==> config.mk <==
export PLATFORM = asap7
export DESIGN_NAME = reg_file_wb
export DESIGN_NICKNAME = d
export VERILOG_FILES = /design/src/rtl/reg_file_wb.sv
export SDC_FILE = /design/constraint.sdc
export NUM_CORES = 2
export LEC_CHECK = 0
export ABC_AREA = 1
export BUFFER_PORTS_ARGS = -buffer_cell BUFx2_ASAP7_75t_R
export CAP_MARGIN = 25
export CORE_UTILIZATION = 36
export CORNER = TC
export DETAILED_ROUTE_END_ITERATION = 7
export GPL_ROUTABILITY_DRIVEN = 0
export SLEW_MARGIN = 20
export SYNTH_ARGS = -nofsm -noshare
export SYNTH_HDL_FRONTEND = slang
export SYNTH_SLANG_ARGS = --single-unit
export TNS_END_PERCENT = 100
==> constraint.sdc <==
# times in ps, capacitances in fF
create_clock -name clk -period 3040 [get_ports clk]
set_input_delay 456 -clock clk [delete_from_list [all_inputs] [get_ports clk]]
set_output_delay 456 -clock clk [all_outputs]
set_load 1 [all_outputs]
==> src/rtl/reg_file_wb.sv <==
// Write-back register file: one decoded write port, two combinational read ports, r0 fixed at 0.
// Define RF_WB_BYPASS_EN to forward the in-flight WB write data onto matching read ports.
module reg_file_wb #(
  parameter int unsigned DATA_WIDTH = 32,
  parameter int unsigned ADDR_WIDTH = 5
) (
  input  logic                  clk,
  input  logic                  rst,
  input  logic                  reg_write,
  input  logic [ADDR_WIDTH-1:0] write_reg,
  input  logic [DATA_WIDTH-1:0] write_data,
  input  logic [ADDR_WIDTH-1:0] read_reg1,
  input  logic [ADDR_WIDTH-1:0] read_reg2,
  output logic [DATA_WIDTH-1:0] read_data1,
  output logic [DATA_WIDTH-1:0] read_data2
);

  localparam int unsigned NumRegs = 2 ** ADDR_WIDTH;

  logic [DATA_WIDTH-1:0] r_regs [NumRegs];
  logic                  w_wr_en;
  logic [DATA_WIDTH-1:0] w_rd1;
  logic [DATA_WIDTH-1:0] w_rd2;

  assign w_wr_en = reg_write && (write_reg != '0);

  always_ff @(posedge clk or posedge rst) begin
    if (rst) begin
      for (int i = 0; i < NumRegs; i++) begin
        r_regs[i] <= '0;
      end
    end else if (w_wr_en) begin
      r_regs[write_reg] <= write_data;
    end
  end

  always_comb begin
    w_rd1 = (read_reg1 == '0) ? '0 : r_regs[read_reg1];
    w_rd2 = (read_reg2 == '0) ? '0 : r_regs[read_reg2];
`ifdef RF_WB_BYPASS_EN
    // Forward only outside reset so an asserted rst still reads as zero.
    if (!rst && w_wr_en && (read_reg1 == write_reg)) begin
      w_rd1 = write_data;
    end
    if (!rst && w_wr_en && (read_reg2 == write_reg)) begin
      w_rd2 = write_data;
    end
`endif
  end

  assign read_data1 = w_rd1;
  assign read_data2 = w_rd2;

endmodule

==> out/qor.csv <==
stage;metric;value;unit
worst_setup_path;CP delay by family, top;buffers and inverters;
clocking;worst skew pair latency;97;ps
placement;DP Area;0.00106;sq mm
synth;dominant cell type by area after synthesis;DFFASRHQNx1;
die;DIE AREA;0.00308;sq mm
hold_path;HP Class;reg2reg;
synth;post-synthesis cell count;8215;
worst_setup_path;reg2reg start;r_regs[88];
route;WL final;30800;um
route;starting DRC count in detailed routing;1561;
cells_and_area;Top reg by flops;r_regs;
timing;Rel. slew slack;6.16;%
synth;Cell Area, Synth;0.00103;sq mm
worst_setup_path;R2R Path End;r_regs[88];
timing;Max Clk Rate;610;MHz
clocking;clk root buf;BUFx16f;
timing;Final Critical Period;1639;ps
worst_setup_path;R2R setup slack;2894;ps
worst_setup_path;Worst Reg-to-Reg Cells;2;
clocking;CTS clk-pin slew, worst paths;17;ps
timing;clock skew;0;ps
synth;Most used DFF post-synth;DFFASRHQNx1;
power;Leakage;727;nW
route;M4 wire length;3570;um
clocking;Post-CTS Setup Bufs;0;
worst_setup_path;CP Launch Type;input port;
synth;post-synth top area share;36.5;%
worst_setup_path;crit-path cells;BUFx8 > BUFx10 > BUFx3 > BUFx6f > BUFx6f > BUFx3 > AND2x2 > NOR2x1 > OAI21x1 > AOI21x1 > OAI21x1 > NAND2x2 > BUFx2;
die;row cnt;197;
cells_and_area;biggest regs;r_regs x992;
synth;Syn Area/Cell;0.125;sq um
timing;Final Max Tran Viols;0;
global_routing;first-pass GRT wire length;43600;um
synth;Area contributors post-synth;DFFASRHQNx1 (37%), NOR2x1 (13%), OAI21x1 (10%), NAND2x1 (8.7%), AO21x1 (8.5%);
cells_and_area;share of cells above drive strength 1;10.8;%
hold_path;hold path cells;2;
timing;RSZ-0062 raised after global routing;false;
clocking;CTS H-Tree Depth;2;
route;detailed-route DRC error count;0;
power;worst vdd ir;0.000603;V
route;routed len/inst;3.24;um
die;Top Ports;114;
route;via count;77500;
clocking;CTS tree;built;
synth;register area share after synthesis;36.5;%
cells_and_area;# diodes;0;
timing;Fin. Hold Viols;0;
global_routing;All-Layer GR Usage;11.7;%
cells_and_area;max reg flops;992;
route;DRT M2 WL;11000;um
worst_setup_path;CP max FO;66;
worst_setup_path;Worst path max stage delay;105;ps
placement;IO buf count;113;
cells_and_area;Finished Core Util;38.5;%
hold_path;WHS Endpoint;r_regs[873];
worst_setup_path;CP required;2584;ps
power;Pwr Total;1.17;mW
timing;worst slew pin tran;300;ps
worst_setup_path;WP buf/inv;7;
route;DR pass1 iterations;4;
synth;most numerous cell in the Yosys netlist;NOR2x1;
timing;final setup violation count;0;
power;power per cell area;1070;mW/mm^2
synth;Post-synth ARST share;100;%
synth;Ys Warns;1;
die;Placeable Area;0.00284;sq mm
synth;synth cell count leaders;NOR2x1 (1484), NAND2x1 (1026), AO21x1 (1001);
synth;Yosys cell types;26;
worst_setup_path;CP Capture Type;primary output;
status;status;finished, final reports clean;
cells_and_area;NumNets Final;8940;
clocking;clock sink count;992;
die;Initial Util;36.2;%
global_routing;vias in the first global route;65500;
synth;number of synthesized register bits;992;
global_routing;global route overflow;0;
placement;Placed Cells;9409;
clocking;Longest Clk Path Bufs;3;
route;drt via density;8.14;
route;post-route ant nets;0;
timing;Final period util;53.9;%
hold_path;Hold Startpoint;r_regs[873];
die;Die Ht;55.5;um
global_routing;largest net degree at the start of global routing;151;
worst_setup_path;Worst Path Arrival;1183;ps
clocking;post-cts sizing count;0;
worst_setup_path;Setup CP Type;in2out;
clocking;CTS buffer count;56;
cells_and_area;Finished Layout Cells;9522;
route;M3 WL;15800;um
timing;final setup TNS;0;ps
flow_run;Max Cap Viol;0;
worst_setup_path;critical path's slowest cell;BUFx3;
die;die width;55.5;um
cells_and_area;Syn-to-layout area delta;6.30;%
placement;Detail Placement HPWL;18100;um
clocking;hold buffers post-CTS;0;
cells_and_area;Final Cell Area;0.00109;sq mm
## where the power goes
group	internal [mW]	switching, mW
sequential	0.405	0.0428
clock	0.204	0.148
combinational	0.142	0.229
total	0.751	0.420
## routing by layer
layer / vias up / track usage, % / part of all wire, %
M2: 45200 / 27.6 / 36
M5: 12 / 1.34 / 1.6
M6: 2 / 0 / 0.12
M3: 5467 / 25.2 / 51
M1: 26500 / - / -
M4: 344 / 2.37 / 12
M7: - / 0.0285 / 0.026
## layout by cell type, fill, tap and decap left out
cell type and count:
OA21x2 276, OAI22x1 15, AO21x1 1001, BUFx3 131, AOI21x1 607, INVx3 8, NAND2x1 1026, BUFx2 113
NOR3x1 32, AND3x1 12, INVx11 3, INVx4 10, BUFx4 2, BUFx6f 40, BUFx24 65, INVx8 5
AOI211x1 61, TIEHIx1 992, DFFASRHQNx1 992, AND2x2 231, BUFx10 10, BUFx16f 10, INVx1 854, OAI21x1 887
BUFx8 12, NOR2x2 2, BUFx5 4, INVx5 3, NOR2x1 1484, NAND2x2 41
## final cells by class
cell class / count / area (sq um)
sequential: 992 / 376
fill: 14000 / 1750
clock inverter: 18 / 1.65
tap: 593 / 17.3
clock buffer: 79 / 27.5
multi-input combinational: 5675 / 555
tie: 992 / 43.4
inverter: 865 / 38.8
timing repair buffer: 308 / 34.5
## worst min-delay path, stage by stage, from the launching register on
cell and delay (ps):
DFFASRHQNx1 53, INVx1 12, AO21x1 22
## metrics by stage
step | worst slack [ps] | hold slack (ps)
after global placement | 1439 | 72.9
after global routing | 1400 | 75.5
after floorplan | 1196 | 70.5
after CTS | 1436 | 72.8
after detailed placement | 1477 | 72.7
final | 1401 | 73.0
## cell families after synthesis
group                  Yosys count  share of synthesized area (%)
buffers and inverters         1547                           9.53
other                            1                        0.00425
flip-flops                     992                           36.5
AO/OA/AOI/OAI                 2847                           29.4
AND/OR/NAND/NOR               2828                           24.5
## how the worst max path moves through the flow
stage                            start              to  slack (ps)  cells past startpoint
after detailed placement  read_reg1[0]  read_data1[23]        1477                     13
after floorplan                    rst       r_regs[0]        1196                      1
after global routing      read_reg1[0]  read_data1[23]        1400                     13
final                     read_reg1[0]  read_data1[23]        1401                     13
after global placement    read_reg1[0]  read_data1[23]        1439                     13
after CTS                 read_reg1[0]  read_data1[23]        1436                     13
Note: power is estimated with default switching activity, not from simulation.
